File: src/rtl/scrambler_pkg.sv
// Shared types and constants for the 802.11 scrambler frame sequencer.
// Holds the FSM state encoding, the all-ones seed substitute, the default
// SERVICE/TAIL lengths and the counter width used for those phases.
package scrambler_pkg;

    // Frame phases, in the order a frame walks through them.
    typedef enum logic [2:0] {
        IDLE    = 3'd0,
        LOAD    = 3'd1,
        SERVICE = 3'd2,
        DATA    = 3'd3,
        TAIL    = 3'd4,
        DONE    = 3'd5
    } state_e;

    // A zero seed would lock the scrambler LFSR at zero, so it is replaced.
    localparam logic [6:0] SEED_ALL_ONES = 7'h7F;

    localparam int LEN_W_DEF        = 12;
    localparam int SERVICE_BITS_DEF = 16;
    localparam int TAIL_BITS_DEF    = 6;

    // Wide enough to count either SERVICE or TAIL cycles.
    localparam int CNT_W = 5;

    // Seed actually presented to the scrambler for a requested seed.
    function automatic logic [6:0] eff_seed(input logic [6:0] s);
        return (s == 7'd0) ? SEED_ALL_ONES : s;
    endfunction

endpackage

File: src/rtl/scrambler_seq_if.sv
// Bundle of the frame-request, byte-stream and scrambler-side signals.
// byte_valid/byte_ready: a byte moves on a rising edge where both are high;
// byte_valid without byte_ready is simply ignored and the source keeps the
// byte; byte_ready never depends combinationally on byte_valid.
// slave is the sequencer side, master is the side driving frames and bytes.
interface scrambler_seq_if #(
    parameter int LEN_W = 12
);
    import scrambler_pkg::*;

    logic             start;
    logic [6:0]       seed;
    logic [LEN_W-1:0] len;
    logic [7:0]       byte_data;
    logic             byte_valid;
    logic             byte_ready;
    logic             scr_load;
    logic [6:0]       scr_seed;
    logic             scr_enable;
    logic             scr_bit;
    logic             tail_zero;
    logic             busy;
    logic             done;
    logic             underrun;
    state_e           state_dbg;

    modport slave (
        input  start, seed, len, byte_data, byte_valid,
        output byte_ready, scr_load, scr_seed, scr_enable, scr_bit,
               tail_zero, busy, done, underrun, state_dbg
    );

    modport master (
        output start, seed, len, byte_data, byte_valid,
        input  byte_ready, scr_load, scr_seed, scr_enable, scr_bit,
               tail_zero, busy, done, underrun, state_dbg
    );

endinterface

File: src/rtl/bit_serializer.sv
// 8-bit LSB-first shift register feeding the scrambler one bit per clock.
// load takes priority over shift so a new byte can replace the last bit of
// the previous one on the same edge. Zeros are shifted in, so once a byte is
// fully sent bit_out stays 0 until the next load; empty marks that condition.
module bit_serializer (
    input  logic       clock,
    input  logic       reset,
    input  logic       load,
    input  logic       shift,
    input  logic [7:0] byte_in,
    output logic       bit_out,
    output logic [2:0] bit_idx,
    output logic       empty
);
    logic [7:0] shreg_q, shreg_d;
    logic [2:0] bit_idx_q, bit_idx_d;
    logic       empty_q, empty_d;

    // Next shift-register contents, bit position and empty flag.
    always_comb begin
        shreg_d   = shreg_q;
        bit_idx_d = bit_idx_q;
        empty_d   = empty_q;
        if (load) begin
            shreg_d   = byte_in;
            bit_idx_d = 3'd0;
            empty_d   = 1'b0;
        end else if (shift) begin
            shreg_d   = {1'b0, shreg_q[7:1]};
            bit_idx_d = bit_idx_q + 3'd1;
            if (bit_idx_q == 3'd7) begin
                empty_d = 1'b1;
            end
        end
    end

    // Register update with synchronous active-low reset.
    always_ff @(posedge clock) begin
        if (!reset) begin
            shreg_q   <= 8'd0;
            bit_idx_q <= 3'd0;
            empty_q   <= 1'b1;
        end else begin
            shreg_q   <= shreg_d;
            bit_idx_q <= bit_idx_d;
            empty_q   <= empty_d;
        end
    end

    assign bit_out = shreg_q[0];
    assign bit_idx = bit_idx_q;
    assign empty   = empty_q;

endmodule

File: src/rtl/scrambler_seq.sv
// Frame sequencer for the 802.11 scrambler: seed load, SERVICE zeros,
// LSB-first PSDU bits, TAIL zeros, then a one-cycle done pulse.
// Byte starvation stalls the stream (scr_enable low) without losing bits and
// sets the sticky underrun flag.
// Optional feature macro: SCRAMBLER_SEQ_TAILZERO_EN drives tail_zero high
// during TAIL; without it tail_zero is held at 0.
module scrambler_seq
    import scrambler_pkg::*;
#(
    parameter int LEN_W        = LEN_W_DEF,
    parameter int SERVICE_BITS = SERVICE_BITS_DEF,
    parameter int TAIL_BITS    = TAIL_BITS_DEF
) (
    input  logic           clock,
    input  logic           reset,
    scrambler_seq_if.slave bus
);
    localparam logic [CNT_W-1:0] SERVICE_LAST = CNT_W'(SERVICE_BITS - 1);
    localparam logic [CNT_W-1:0] TAIL_LAST    = CNT_W'(TAIL_BITS - 1);

    state_e           state_q, state_d;
    logic [CNT_W-1:0] cnt_q, cnt_d;
    logic [LEN_W-1:0] bytes_left_q, bytes_left_d;
    logic             underrun_q, underrun_d;
    logic             byte_ready_q, byte_ready_d;
    logic             scr_load_q, scr_load_d;
    logic [6:0]       scr_seed_q, scr_seed_d;
    logic             scr_enable_q, scr_enable_d;
    logic             tail_zero_q, tail_zero_d;
    logic             busy_q, busy_d;
    logic             done_q, done_d;

    logic             stall_d;
    logic             accept;
    logic             ser_load;
    logic             ser_shift;
    logic             ser_bit;
    logic             ser_empty;
    logic [2:0]       ser_idx;

    bit_serializer u_ser (
        .clock   (clock),
        .reset   (reset),
        .load    (ser_load),
        .shift   (ser_shift),
        .byte_in (bus.byte_data),
        .bit_out (ser_bit),
        .bit_idx (ser_idx),
        .empty   (ser_empty)
    );

    // Phase sequencing, byte acceptance and starvation detection.
    // Inside DATA an empty serializer means the stream is stalled waiting on
    // a byte; the bit position is therefore implicitly held.
    always_comb begin
        state_d      = state_q;
        cnt_d        = cnt_q;
        bytes_left_d = bytes_left_q;
        underrun_d   = underrun_q;
        stall_d      = 1'b0;
        ser_load     = 1'b0;
        ser_shift    = 1'b0;
        accept       = byte_ready_q & bus.byte_valid;

        case (state_q)
            IDLE: begin
                if (bus.start) begin
                    state_d      = LOAD;
                    bytes_left_d = bus.len;
                    underrun_d   = 1'b0;
                end
            end
            LOAD: begin
                state_d = SERVICE;
                cnt_d   = '0;
            end
            SERVICE: begin
                if (cnt_q == SERVICE_LAST) begin
                    cnt_d = '0;
                    if (bytes_left_q == '0) begin
                        state_d = TAIL;
                    end else begin
                        state_d = DATA;
                        if (accept) begin
                            ser_load = 1'b1;
                        end else begin
                            stall_d    = 1'b1;
                            underrun_d = 1'b1;
                        end
                    end
                end else begin
                    cnt_d = cnt_q + CNT_W'(1);
                end
            end
            DATA: begin
                if (ser_empty) begin
                    // Stalled: resume on the cycle after a byte arrives.
                    if (accept) begin
                        ser_load = 1'b1;
                    end else begin
                        stall_d = 1'b1;
                    end
                end else begin
                    ser_shift = 1'b1;
                    if (ser_idx == 3'd7) begin
                        bytes_left_d = bytes_left_q - LEN_W'(1);
                        if (bytes_left_q == LEN_W'(1)) begin
                            state_d = TAIL;
                            cnt_d   = '0;
                        end else if (accept) begin
                            ser_load = 1'b1;
                        end else begin
                            stall_d    = 1'b1;
                            underrun_d = 1'b1;
                        end
                    end
                end
            end
            TAIL: begin
                if (cnt_q == TAIL_LAST) begin
                    state_d = DONE;
                    cnt_d   = '0;
                end else begin
                    cnt_d = cnt_q + CNT_W'(1);
                end
            end
            DONE: begin
                state_d = IDLE;
            end
            default: begin
                state_d = IDLE;
            end
        endcase
    end

    // Registered outputs derived from the phase being entered next cycle.
    always_comb begin
        scr_load_d   = (state_d == LOAD);
        scr_seed_d   = (state_d == LOAD) ? eff_seed(bus.seed) : 7'd0;
        scr_enable_d = (state_d == SERVICE) || (state_d == TAIL) ||
                       ((state_d == DATA) && !stall_d);
`ifdef SCRAMBLER_SEQ_TAILZERO_EN
        tail_zero_d  = (state_d == TAIL);
`else
        tail_zero_d  = 1'b0;
`endif
        busy_d       = (state_d != IDLE);
        done_d       = (state_d == DONE);
        // Ready for the first byte in the last SERVICE cycle, for the next
        // byte while bit 7 is going out, and throughout a stall.
        byte_ready_d = stall_d ||
                       ((state_d == SERVICE) && (cnt_d == SERVICE_LAST) &&
                        (bytes_left_d != '0)) ||
                       ((state_q == DATA) && !ser_empty && (ser_idx == 3'd6) &&
                        (bytes_left_q > LEN_W'(1)));
    end

    // State, counters and output registers; reset wins over everything.
    always_ff @(posedge clock) begin
        if (!reset) begin
            state_q      <= IDLE;
            cnt_q        <= '0;
            bytes_left_q <= '0;
            underrun_q   <= 1'b0;
            byte_ready_q <= 1'b0;
            scr_load_q   <= 1'b0;
            scr_seed_q   <= 7'd0;
            scr_enable_q <= 1'b0;
            tail_zero_q  <= 1'b0;
            busy_q       <= 1'b0;
            done_q       <= 1'b0;
        end else begin
            state_q      <= state_d;
            cnt_q        <= cnt_d;
            bytes_left_q <= bytes_left_d;
            underrun_q   <= underrun_d;
            byte_ready_q <= byte_ready_d;
            scr_load_q   <= scr_load_d;
            scr_seed_q   <= scr_seed_d;
            scr_enable_q <= scr_enable_d;
            tail_zero_q  <= tail_zero_d;
            busy_q       <= busy_d;
            done_q       <= done_d;
        end
    end

    assign bus.byte_ready = byte_ready_q;
    assign bus.scr_load   = scr_load_q;
    assign bus.scr_seed   = scr_seed_q;
    assign bus.scr_enable = scr_enable_q;
    // The serializer only holds non-zero bits while DATA bits are going out,
    // so its output is zero in every other phase and during stalls.
    assign bus.scr_bit    = ser_bit;
    assign bus.tail_zero  = tail_zero_q;
    assign bus.busy       = busy_q;
    assign bus.done       = done_q;
    assign bus.underrun   = underrun_q;
    assign bus.state_dbg  = state_q;

endmodule

File: src/flat_wrapper.sv
// flat-port wrapper written by rule: the top's interface ports become plain ports
module scrambler_seq_flat import scrambler_pkg::*;
#(
    parameter int LEN_W        = LEN_W_DEF,
    parameter int SERVICE_BITS = SERVICE_BITS_DEF,
    parameter int TAIL_BITS    = TAIL_BITS_DEF
)
  (clock, reset, bus_start, bus_seed, bus_len, bus_byte_data, bus_byte_valid, bus_byte_ready, bus_scr_load, bus_scr_seed, bus_scr_enable, bus_scr_bit, bus_tail_zero, bus_busy, bus_done, bus_underrun, bus_state_dbg);
  scrambler_seq_if #(.LEN_W(LEN_W)) bus_i ();
  input  logic clock;
  input  logic reset;
  input wire logic [$bits(bus_i.start)-1:0] bus_start;
  input wire logic [$bits(bus_i.seed)-1:0] bus_seed;
  input wire logic [$bits(bus_i.len)-1:0] bus_len;
  input wire logic [$bits(bus_i.byte_data)-1:0] bus_byte_data;
  input wire logic [$bits(bus_i.byte_valid)-1:0] bus_byte_valid;
  output wire logic [$bits(bus_i.byte_ready)-1:0] bus_byte_ready;
  output wire logic [$bits(bus_i.scr_load)-1:0] bus_scr_load;
  output wire logic [$bits(bus_i.scr_seed)-1:0] bus_scr_seed;
  output wire logic [$bits(bus_i.scr_enable)-1:0] bus_scr_enable;
  output wire logic [$bits(bus_i.scr_bit)-1:0] bus_scr_bit;
  output wire logic [$bits(bus_i.tail_zero)-1:0] bus_tail_zero;
  output wire logic [$bits(bus_i.busy)-1:0] bus_busy;
  output wire logic [$bits(bus_i.done)-1:0] bus_done;
  output wire logic [$bits(bus_i.underrun)-1:0] bus_underrun;
  output wire logic [$bits(bus_i.state_dbg)-1:0] bus_state_dbg;
  assign bus_i.start = bus_start;
  assign bus_i.seed = bus_seed;
  assign bus_i.len = bus_len;
  assign bus_i.byte_data = bus_byte_data;
  assign bus_i.byte_valid = bus_byte_valid;
  assign bus_byte_ready = bus_i.byte_ready;
  assign bus_scr_load = bus_i.scr_load;
  assign bus_scr_seed = bus_i.scr_seed;
  assign bus_scr_enable = bus_i.scr_enable;
  assign bus_scr_bit = bus_i.scr_bit;
  assign bus_tail_zero = bus_i.tail_zero;
  assign bus_busy = bus_i.busy;
  assign bus_done = bus_i.done;
  assign bus_underrun = bus_i.underrun;
  assign bus_state_dbg = bus_i.state_dbg;
  scrambler_seq #(.LEN_W(LEN_W), .SERVICE_BITS(SERVICE_BITS), .TAIL_BITS(TAIL_BITS)) u_core (.clock(clock), .reset(reset), .bus(bus_i));
endmodule
File: config.mk
export PLATFORM = asap7
export DESIGN_NAME = scrambler_seq_flat
export DESIGN_NICKNAME = d
export VERILOG_FILES = /design/src/rtl/scrambler_pkg.sv /design/src/rtl/scrambler_seq_if.sv /design/src/rtl/bit_serializer.sv /design/src/rtl/scrambler_seq.sv /design/src/flat_wrapper.sv
export SDC_FILE = /design/constraint.sdc
export NUM_CORES = 1
export LEC_CHECK = 0
export BUFFER_PORTS_ARGS = -buffer_cell BUFx4_ASAP7_75t_R
export CAP_MARGIN = 0
export CORE_MARGIN = 0.75
export CORE_UTILIZATION = 45
export CORNER = TC
export CTS_CLUSTER_SIZE = 20
export DETAILED_ROUTE_END_ITERATION = 10
export PLACE_DENSITY = 0.76
export SYNTH_ARGS = -nofsm -noshare
export SYNTH_HDL_FRONTEND = slang
export SYNTH_SLANG_ARGS = --single-unit
File: constraint.sdc
# times in ps, capacitances in fF
create_clock -name clock -period 340 [get_ports clock]
set_input_delay 0 -clock clock [delete_from_list [all_inputs] [get_ports clock]]
set_output_delay 0 -clock clock [all_outputs]
set_load 5 [all_outputs]
After elaboration in Yosys (flattened, before gate mapping)
Index checks and enable logic that the tools add are counted. Widths: inputs -> output; s select.

Register bits after elaboration: 45. Latch bits: 0. Memory bits (writable): 0. Memory bits (read-only): 0. Bits of input ports: 31. Output and inout bits: 18. Memories kept: 0.

Add/subtract/negate cells: 3. $mul: 0. Div/mod/pow operators: 0. Magnitude comparators: 1. Equal/unequal tests: 21. Shift-type cells: 0. Mux-type cells: 48. Bitwise operators: 2. Reductions and logical operators: 24.

Operators by type and width (number): $mux 12 (3); $mux 5 (5); $mux 1 (24); $pmux 12 s2 (1); $mux 3 (7); $pmux 5 s4 (1); $mux 8 (2); $eq 3x3->1 const B (5); $pmux 3 s5 (1); $eq 12x1->1 const B (1); $eq 3x2->1 const B (4); $gt 12x1->1 const B (1); $logic_not 12->1 (1); $reduce_bool 12->1 (1); $sub 12x1->12 const B (1); $eq 5x4->1 const B (2); $ne 2x2->1 const B (4); $logic_not 7->1 (1); $mux 7 (1); $reduce_and 7->1 (1); $eq 3x1->1 const B (2); $logic_and 1x1->1 (6); $reduce_bool 3->1 (2); $add 5x1->5 const B (1); other kinds (13) (21).

Logic depth before layout (Yosys ltp)
Gate-level depths: netlist of run 1.

Word-level depth: 10. Mapped depth: 10. Gate-level depth less buffers: 8.

Cells and area by module
A second synthesis of run 1 with hierarchy kept.

Cell total of the unflattened synthesis: 319. Area, all modules: 39.162 um^2.

By module, submodules not included: scrambler_seq (instances 1, cells an instance 254, area an instance 30.662 um^2); bit_serializer (instances 1, cells an instance 65, area an instance 8.500 um^2).

Worst setup path before layout of run 1
Ideal clock, no wire load.

Kind: register to register. From: reg u_core.bytes_left_q[0]. To: reg u_core.byte_ready_q, in the netlist u_core.bus.byte_ready. Setup time: 21.7 ps. Data arrival time: 310.6 ps. Data required time: 318.3 ps. Setup slack: 7.8 ps. Cell stages (with the launch flop): 10. Path buffers: 1. Clock period less this slack: 332.2 ps. Cell sequence: DFFHQNx1 -> AND4x1 -> AND4x1 -> BUFx3 -> AND3x1 -> AO32x1 -> AOI21x1 -> OA211x2 -> AO21x1 -> AOI21x1.

Longest elaborated chain between the ends: 10. Elaborated cells on any way between the ends: 32.

Ends and longest elaborated chain: from (decl) (line scrambler_seq.sv:23) `logic [LEN_W-1:0] bytes_left_q, bytes_left_d;`; from (signal assigned) (line scrambler_seq.sv:175) `bytes_left_q <= bytes_left_d;`; branches (longest 9 deep; another with $sub 12x1->12); $logic_or 1x1->1 (*) (line scrambler_seq.sv:153) `(bytes_left_d != '0)) ||`; to (signal assigned) (line scrambler_seq.sv:177) `byte_ready_q <= byte_ready_d;`; to (decl) (line scrambler_seq.sv:25) `logic byte_ready_q, byte_ready_d;`.

Every way passes the cells marked *. A chain may end at the register's enable or synchronous reset.

Worst setup path in the final report of run 1
From: reg u_core.state_q[0], in the netlist u_core.bus.state_dbg[0]. To: reg u_core.byte_ready_q, in the netlist u_core.bus.byte_ready.

Longest elaborated chain between the ends: 9. Elaborated cells on any way between the ends: 25.

Ends and longest elaborated chain: from (decl) (line scrambler_seq.sv:21) `state_e state_q, state_d;`; from (signal assigned) (line scrambler_seq.sv:173) `state_q <= state_d;`; $mux 3 (line scrambler_seq.sv:107) `if (bytes_left_q == LEN_W'(1)) begin`; $mux 3 (line scrambler_seq.sv:105) `if (ser_idx == 3'd7) begin`; $mux 3 (line scrambler_seq.sv:96) `if (ser_empty) begin`; $pmux 3 s5 (line scrambler_seq.sv:65) `case (state_q)`; $eq 3x2->1 (line scrambler_seq.sv:152) `((state_d == SERVICE) && (cnt_d == SERVICE_LAST) &&`; $logic_and 1x1->1 (2 in series) (line scrambler_seq.sv:152); $logic_or 1x1->1 (line scrambler_seq.sv:151) `byte_ready_d = stall_d ||`; $logic_or 1x1->1 (*) (line scrambler_seq.sv:153).

Every way passes the cells marked *; elsewhere a longest branch is shown, timed or not.

==> metrics, run 1 <==
IO Pins=49; RR Endpoint=u_core.bus.byte_ready; post-synth design cell area=38.1 µm²; max_cap viols=0; Leakage=52.8 nW; CTS Buffer Depth=2; Reg clk slew, reported paths=44 ps; H-tree depth=2; max incr delay on CP=86 ps; Die ar.=114 µm²; PD cells=6830 nW/µm²; GRT overflow=0; R2R Path Start=u_core.bus.state_dbg[0]; synth unique cells=39; Via-to-Cell Ratio=6.37; critical path class=reg -> reg; hold_ws=3.27 ps; Reg area=13.2 µm²; Root Buffer=BUFx2; worst slew pin tran=172 ps; width of the die=10.7 µm; CTS tree=done; # fillers=401; syn_nets=337; GRT Total Usage=0.0838; setup violators final=0; CP Cell Sequence=BUFx6f > OR3x1 > BUFx3 > OR3x1 > AND4x1 > AND5x1 > OA211x2 > AO21x1 > AOI21x1; ANT nets after route=0; WL final=788 µm; R2R setup slack=5 ps; DR iter-0 viols=115; Synth Instances=306; Vias=3199; Reg2Reg Depth=9; Main synth FF type=DFFHQNx1; Initial DRT Pass Iterations=2; max frequency=2980 MHz; clock sinks=45; peak fanout along the critical path=4; area occupied by multi-input gates=22.2 µm²; Ys Warns=1; vias in the first global route=2999; sequential share of the synthesized area=0.345; Worst Clk Skew=6.40 ps; Pwr Total=0.354 mW; Crit. End Element=flop; final hold vios=0; period utilization=0.985; CP dominant cell by count=OR3x1; CP bufs+invs=2; maximum vdd drop=2.37 mV; CTS Buf Count=5; Slew HR=0.461; Clock Latency Late Sink=58 ps; startpoint types=flop; CP endpoint=u_core.bus.byte_ready; core area=81.8 µm²; Critical Path Start=u_core.bus.state_dbg[0]; ys async rst share=0; pin count of the biggest net entering global routing=29; crit-path leading delay family=simple AND/OR/NAND/NOR gates; first-pass GRT wire length=1240 µm; slowest CP cell=DFFHQNx2; Seq cells post-synth=45; Initial Utilization=0.466; # DRC=0; WP depth=9; area grow syn2layout=36.1%; Final HPWL DP=540 µm; Max Slew Vio Count=0; nets=466; IO buf count=47; Mapped Avg Cell Area=0.124 µm²; CP required=380 ps; Critical Path AT=375 ps; outcome=complete, no violations; GPL Wtd Cong=0.554; standard-cell row count=33; antenna cells=0; fin crit period=335 ps; fraction of layout cells with a size suffix above 1=0.532; DR WL/cell=1.57 µm; Die Y=10.7 µm; hold crit path type=in -> reg
==> per-layer routing <==
metal | track usage | routed length, µm | vias up
M1 | - | - | 1330
M2 | 0.186 | 310 | 1679
M3 | 0.178 | 396 | 157
M4 | 0.0180 | 57 | 33
M5 | 0.0225 | 23 | 0
M6 | 0 | 0 | 0
M7 | 0 | 0 | -
==> synthesized netlist by cell type (all sizes together) (3+ instances only) <==
| cell | count | share of area |
|---|---|---|
| AND2 | 20 | 0.055 |
| AND3 | 15 | 0.036 |
| AND4 | 12 | 0.033 |
| AND5 | 5 | 0.020 |
| AO21 | 26 | 0.060 |
| AOI21 | 6 | 0.018 |
| AOI211 | 3 | 0.014 |
| AOI221 | 3 | 0.016 |
| BUF | 16 | 0.039 |
| DFFHQN | 45 | 0.34 |
| INV | 38 | 0.047 |
| NAND2 | 11 | 0.025 |
| NOR2 | 19 | 0.044 |
| OA21 | 21 | 0.056 |
| OA211 | 12 | 0.037 |
| OAI21 | 9 | 0.028 |
| OR2 | 7 | 0.016 |
| OR3 | 17 | 0.039 |
| OR4 | 5 | 0.013 |
| XNOR2 | 3 | 0.013 |
==> cells in the final DEF (no fill, tap or decap), drive strengths merged, types with 3 or more instances in the layout <==
cell type,synthesis,layout
AND5,5,5
OR4,5,5
AO21,26,26
NAND2,11,11
OR2,7,7
OA21,21,21
AND3,15,15
OA211,12,12
INV,38,41
AOI21,6,6
AOI211,3,3
OR3,17,17
OAI21,9,10
XNOR2,3,3
AND4,12,12
AND2,20,20
NOR2,19,19
BUF,16,142
AOI221,3,3
DFFHQN,45,45
==> metrics by stage <==
| step | utilization | std cells | TNS, ps | setup WS, ps | instance area, µm² |
|---|---|---|---|---|---|
| 4_1_cts | 0.614 | 489 | 0 | 0.0383 | 50.2 |
| 3_3_place_gp | 0.549 | 420 | 0 | 4.68 | 44.9 |
| 6_report | 0.634 | 502 | 0 | 4.98 | 51.8 |
| 2_1_floorplan | - | 306 | 0 | 7.80 | 38.1 |
| 5_1_grt | 0.634 | 502 | -0.873 | -0.873 | 51.8 |
| 3_5_place_dp | 0.549 | 420 | -2.76 | -2.76 | 44.9 |
==> area by class of cell <==
class / instances / share of cell area
multi-input combinational: 207 / 0.429
inverter: 38 / 0.0349
tie: 1 / 0.000844
clock inverter: 3 / 0.00506
clock buffer: 5 / 0.00703
timing repair buffer: 137 / 0.232
sequential: 45 / 0.254
tap: 66 / 0.0371
==> tightest hold or removal path, delay by kind of cell <==
kind | cells | cell delay [ps]
buffers and inverters | 2 | 39
AOI/OAI and AO/OA | 2 | 29
and+or+nand+nor | 1 | 12
==> state kept, by name (all words and copies together) (netlist names) <==
register and count:
u_core.bus.scr_enable 1, u_core.bus.state_dbg 3, u_core.u_ser.bit_idx 3, u_core.u_ser.shreg_q 8, u_core.bus.done 1, u_core.bus.scr_load 1
u_core.cnt_q 5, u_core.bus.busy 1, u_core.u_ser.empty 1, u_core.bus.underrun 1, u_core.bus.byte_ready 1, u_core.bus.scr_seed 7
u_core.bytes_left_q 12
==> report_power, final <==
part           switching [mW]  internal, mW  leakage, nW
combinational          0.0500        0.0580         42.0
clock                  0.0553        0.0198        0.648
sequential            0.00565         0.165         10.2
==> cell families after synthesis <==
logic type / count (synthesis) / synth area share
AND/OR/NAND/NOR: 115 / 0.297
AO/OA/AOI/OAI: 88 / 0.258
buffers and inverters: 54 / 0.0861
flip-flops: 45 / 0.345
XOR/XNOR: 3 / 0.0126
other: 1 / 0.00115
==> how the worst min path moves through the flow <==
stage | start | to | depth (start not counted)
final | bus_len[3] | u_core.bytes_left_q[3] | 5
after global routing | bus_len[0] | u_core.bytes_left_q[0] | 5
after CTS | bus_len[1] | u_core.bytes_left_q[1] | 4
after detailed placement | bus_seed[4] | u_core.bus.scr_seed[4] | 2
after global placement | bus_seed[4] | u_core.bus.scr_seed[4] | 2
after floorplan | bus_len[0] | u_core.bytes_left_q[0] | 2
==> what timing repair did <==
action | 4_1_cts | 5_1_grt
pin swaps | 0 | 9
gates cloned | 0 | 2
setup endpoints to repair | 1 | 9
resized for setup | 5 | 9
hold buffers | 60 | 1
setup buffers | 1 | 10
hold endpoints to repair | 38 | 1
No activity file was read; power rests on OpenSTA's default activity.
==> run 2, diff against run 1 <==
--- a/config.mk
+++ b/config.mk
@@ -7,6 +7,7 @@
 export LEC_CHECK = 0
 export BUFFER_PORTS_ARGS = -buffer_cell BUFx4_ASAP7_75t_R
 export CAP_MARGIN = 0
+export CORE_ASPECT_RATIO = 0.6
 export CORE_MARGIN = 0.75
 export CORE_UTILIZATION = 45
 export CORNER = TC
==> run 2 against run 1 <==
Sequential power about the same. Die area increased by 0.80%. Core utilization decreased by 3.4 points. Count of clock-buffer cells in the layout increased by 3. Clock skew decreased by 2.7 ps. Design area decreased by 4.0%. Sequential cell count unchanged. Wire length increased by 1.1%. Maximum frequency increased by 0.87%. Worst hold slack got worse by 2.9 ps. Sequential share of layout area increased by 1.0 points. First-iteration DRC count decreased by 52%. Largest cell class unchanged.
==> metrics, run 2 (synthesized netlist as in run 1, its figures left out) <==
outcome=complete, no violations; DR WL/cell=1.71 µm; Worst Slack Setup Final=7.87 ps; CTS tree=done; core area=83.0 µm²; R2R Path Start=u_core.bus.state_dbg[0]; Worst Clk Skew=3.69 ps; area grow syn2layout=30.6%; RSZ-0062 raised after global routing=false; nets=444; Reg2Reg Depth=8; Pwr Total=0.385 mW; Design Area, Final=49.7 µm²; pin count of the biggest net entering global routing=24; GRT overflow=0; Reg clk slew, reported paths=25 ps; # fillers=429; Initial Utilization=0.459; WL final=797 µm; max incr delay on CP=80 ps; largest register by flop count=u_core.bytes_left_q; hold crit path type=in -> reg; critical path class=reg -> reg; Largest register FFs=12; startpoint types=flop; width of the die=13.4 µm; PD cells=7740 nW/µm²; dpl ws=-6.18 ps; clock sinks=45; fraction of layout cells with a size suffix above 1=0.498; GRT Total Usage=0.0875; CP bufs+invs=1; Final HPWL DP=600 µm; period utilization=0.977; hold_ws=0.375 ps; H-tree depth=2; final hold vios=0; placed cell area=44.8 µm²; Max Slew Vio Count=0; CP Cell Sequence=BUFx3 > OR3x1 > OR4x1 > AOI221x1 > AND4x1 > AND5x1 > AO21x1 > AOI21x1; most common cell after layout, fill and taps aside=BUFx4; Critical Path AT=388 ps; crit-path leading delay family=simple AND/OR/NAND/NOR gates; CTS Buf Count=5; standard-cell row count=26; # DRC=0; antenna cells=0; vias in the first global route=3007; Leakage=50.8 nW; max frequency=3010 MHz; Die ar.=115 µm²; fin crit period=332 ps; Crit. End Element=flop; commonest cells after routing, fill and taps aside=52 x BUFx4, 45 x BUFx2, 42 x DFFHQNx1, 35 x INVx1, 25 x AO21x1; hold path depth=3; Slew HR=0.672; GPL Wtd Cong=0.569; CP required=396 ps; Hold EP=u_core.cnt_q[4]; max_cap viols=0; Min-Delay Startpoint=reset; Root Buffer=BUFx4; Die Y=8.63 µm; Total Neg Setup Slack=0 ps; setup violators final=0; maximum vdd drop=2.37 mV; peak fanout along the critical path=5; slowest CP cell=DFFHQNx2; Via-to-Cell Ratio=6.99; IO buf count=47; worst slew pin tran=105 ps; Clock Latency Late Sink=58 ps; CTS Buffer Depth=2; IO Pins=49; DR iter-0 viols=55; RR Endpoint=u_core.bus.byte_ready; R2R setup slack=8 ps; Initial DRT Pass Iterations=4; first-pass GRT wire length=1320 µm; ANT nets after route=0; Vias=3259
## run 2: timing repair
item                                   CTS  global route
pin swaps                                0             5
setup buffers                            1             4
hold buffers                            39             4
gates resized for setup                  2             4
setup endpoints to repair                1             1
gates cloned                             0             0
endpoints found under the hold margin   37             4
## run 2: power by group
part,leakage (nW),internal (mW),switching [mW],total (mW)
combinational,39.2,0.0521,0.0482,0.100
sequential,10.1,0.166,0.00562,0.171
clock,1.45,0.0616,0.0515,0.113
## run 2: layer usage
layer | global-route usage | wire, µm | vias to the layer above
M1 | - | - | 1284
M2 | 0.211 | 324 | 1710
M3 | 0.160 | 360 | 220
M4 | 0.0326 | 86 | 39
M5 | 0.0232 | 25 | 4
M6 | 0 | 0 | 2
M7 | 0 | 0 | -
## run 2: metrics by stage
| step | util | cells |
|---|---|---|
| final | 0.599 | 466 |
| after global routing | 0.599 | 466 |
| after CTS | 0.589 | 458 |
| after detailed placement | 0.540 | 410 |
| after global placement | 0.540 | 410 |
| after floorplan | - | 306 |
## run 2: worst min-delay path, stage by stage
cell and delay (ps):
BUFx2 15, BUFx4 36, AND3x1 23
## run 2: cell type report
type                       instances  area (µm²)  area share
clock buffer                       8        1.09      0.0220
inverter                          38        1.78      0.0358
multi-input combinational        206        21.8       0.439
sequential                        45        13.2       0.265
tap                               52        1.52      0.0305
tie                                1      0.0437    0.000880
timing repair buffer             116        10.3       0.208
## run 2: how the worst max path moves through the flow
stage,start,end,slack (ps),cells past startpoint
final,u_core.bus.state_dbg[0],u_core.bus.byte_ready,8,8
after global routing,u_core.bytes_left_q[6],u_core.u_ser.shreg_q[2],0.08,8
after global placement,u_core.bus.state_dbg[2],u_core.bus.byte_ready,4,8
after floorplan,u_core.bytes_left_q[0],u_core.bus.byte_ready,8,9
after CTS,u_core.bus.state_dbg[2],u_core.bus.byte_ready,2,8
after detailed placement,u_core.bus.state_dbg[1],u_core.bus.byte_ready,-6,8
==> run 3, diff against run 2 <==
--- a/config.mk
+++ b/config.mk
@@ -9,11 +9,11 @@
 export CAP_MARGIN = 0
 export CORE_ASPECT_RATIO = 0.6
 export CORE_MARGIN = 0.75
-export CORE_UTILIZATION = 45
+export CORE_UTILIZATION = 51
 export CORNER = TC
 export CTS_CLUSTER_SIZE = 20
 export DETAILED_ROUTE_END_ITERATION = 10
-export PLACE_DENSITY = 0.76
+export PLACE_DENSITY = 0.83
 export SYNTH_ARGS = -nofsm -noshare
 export SYNTH_HDL_FRONTEND = slang
 export SYNTH_SLANG_ARGS = --single-unit
==> run 3 against run 2 <==
Critical endpoint unchanged. Largest cell class unchanged. Critical path depth shrank 1. Sequential share of layout area grew 0.35 points. Worst setup slack gained 0.67 ps. Core utilization grew 8.2 points. Critical path type unchanged. First-iteration DRC count grew 35%. Wire length grew 3.1%.
==> metrics, run 3 (synthesized netlist as in run 1, its figures left out) <==
ANT nets after route=0; Crit. End Element=flop; CTS tree=done; CP bufs+invs=0; non-filler cells in the finished layout=460; Design Area, Final=49.1 µm²; Initial DRT Pass Iterations=3; CP Cell Sequence=NAND2x1 > XNOR2x2 > OR5x1 > OA211x2 > OR4x1 > AO21x1 > AOI21x1; # fillers=372; dpl ws=1.27 ps; slowest CP cell=DFFHQNx2; R2R Path Start=u_core.bus.state_dbg[0]; max_cap viols=0; setup violators final=0; RSZ-0062 raised after global routing=false; Placed Cells=407; Final HPWL DP=596 µm; maximum vdd drop=4.63 mV; pin count of the biggest net entering global routing=24; Total Neg Setup Slack=0 ps; fraction of layout cells with a size suffix above 1=0.490; Root Buffer=BUFx4; antenna cells=0; DR iter-0 viols=74; Critical Path AT=377 ps; Die ar.=104 µm²; fin crit period=331 ps; first-pass GRT wire length=1350 µm; H-tree depth=2; critical path class=reg -> reg; outcome=complete, no violations; max incr delay on CP=78 ps; GRT Total Usage=0.100; Slew HR=0.460; RR Endpoint=u_core.bus.byte_ready; # DRC=0; Initial Utilization=0.528; Hold EP=u_core.u_ser.shreg_q[7]; standard-cell row count=24; M4 WL post-DR=88 µm; PD cells=7510 nW/µm²; Reg clk slew, reported paths=26 ps; CTS Buffer Depth=2; Min-Delay Startpoint=bus_byte_data[7]; IO Pins=49; vias in the first global route=2951; Worst Slack Setup Final=8.53 ps; area grow syn2layout=28.9%; WL final=822 µm; Reg2Reg Depth=7; hold crit path type=in -> reg; period utilization=0.975; Vias=3228; routed length on M3=373 µm; worst slew pin tran=173 ps; GPL Wtd Cong=0.571; placed cell area=44.7 µm²; hold path depth=4; GRT overflow=0; M2 wire length=337 µm; Max Slew Vio Count=0; max frequency=3020 MHz; Die Y=8.19 µm; Worst Clk Skew=3.56 ps; IO buf count=47; Leakage=50.1 nW; nets=442; most common cell after layout, fill and taps aside=BUFx4; commonest cells after routing, fill and taps aside=52 x BUFx4, 42 x DFFHQNx1, 40 x BUFx2, 35 x INVx1, 26 x BUFx3; Clock Latency Late Sink=58 ps; Via-to-Cell Ratio=7.02; largest register by flop count=u_core.bytes_left_q; peak fanout along the critical path=5; Largest register FFs=12; hold_ws=1.76 ps; DR WL/cell=1.79 µm; width of the die=12.7 µm; CTS Buf Count=5; startpoint types=flop; CP required=386 ps; core area=72.1 µm²; R2R setup slack=9 ps; crit-path leading delay family=simple AND/OR/NAND/NOR gates; clock sinks=45; final hold vios=0
run 3: cell count changes in the layout (fill, tap and decap cells not counted), sizes merged:
cell,delta
BUF,-4
INV,+1
OAI21,+1
run 3: how the worst max path moves through the flow:
stage                                 start                     to  slack [ps]  cells past startpoint
finish              u_core.bus.state_dbg[0]  u_core.bus.byte_ready           9                      7
global route        u_core.bus.state_dbg[0]  u_core.bus.byte_ready           1                      7
CTS                 u_core.bus.state_dbg[0]  u_core.bus.byte_ready         0.2                      8
detailed placement  u_core.bus.state_dbg[1]  u_core.bus.byte_ready           1                      8
global placement    u_core.bus.state_dbg[2]  u_core.bus.byte_ready           9                      8
floorplan            u_core.bytes_left_q[0]  u_core.bus.byte_ready           8                      9
run 3: final cells by class:
type	instances	area [µm²]	share of cell area
clock buffers	7	0.831	0.0169
clock inverters	1	0.102	0.00208
inverters	38	1.78	0.0362
multi-input cells	207	21.8	0.444
flip-flops and latches	45	13.2	0.268
well taps	48	1.40	0.0285
tie cells	1	0.0437	0.000891
repair buffers	113	9.99	0.204
run 3: through the flow:
step	utilization	power (mW)
finish	0.681	0.369
global route	0.681	0.380
CTS	0.674	0.368
detailed placement	0.620	0.268
global placement	0.620	0.267
floorplan	-	0.242
run 3: what timing repair did:
action / in CTS / in global routing
hold buffers: 39 / 1
hold endpoints to repair: 37 / 1
gates resized for setup: 1 / 3
pin swaps: 0 / 5
cloned: 0 / 1
setup endpoints to repair: 1 / 5
setup buffers: 1 / 3
run 3: where the power goes:
part	internal (mW)	switching [mW]	total (mW)
combinational	0.0506	0.0481	0.0987
sequential	0.166	0.00534	0.171
clock	0.0462	0.0525	0.0987
total	0.263	0.106	0.369
run 3: layer usage:
metal  vias up  share of wire  track usage
M1        1282              -            -
M2        1685           0.41        0.250
M3         227           0.45        0.182
M4          34           0.11       0.0292
M5           0          0.028       0.0249
M6           0              0            0
M7           -              0            0
run 3: tightest hold or removal path, stage by stage:
cell and delay (ps):
BUFx2 15, BUFx4 24, AO21x1 21, AND2x4 17
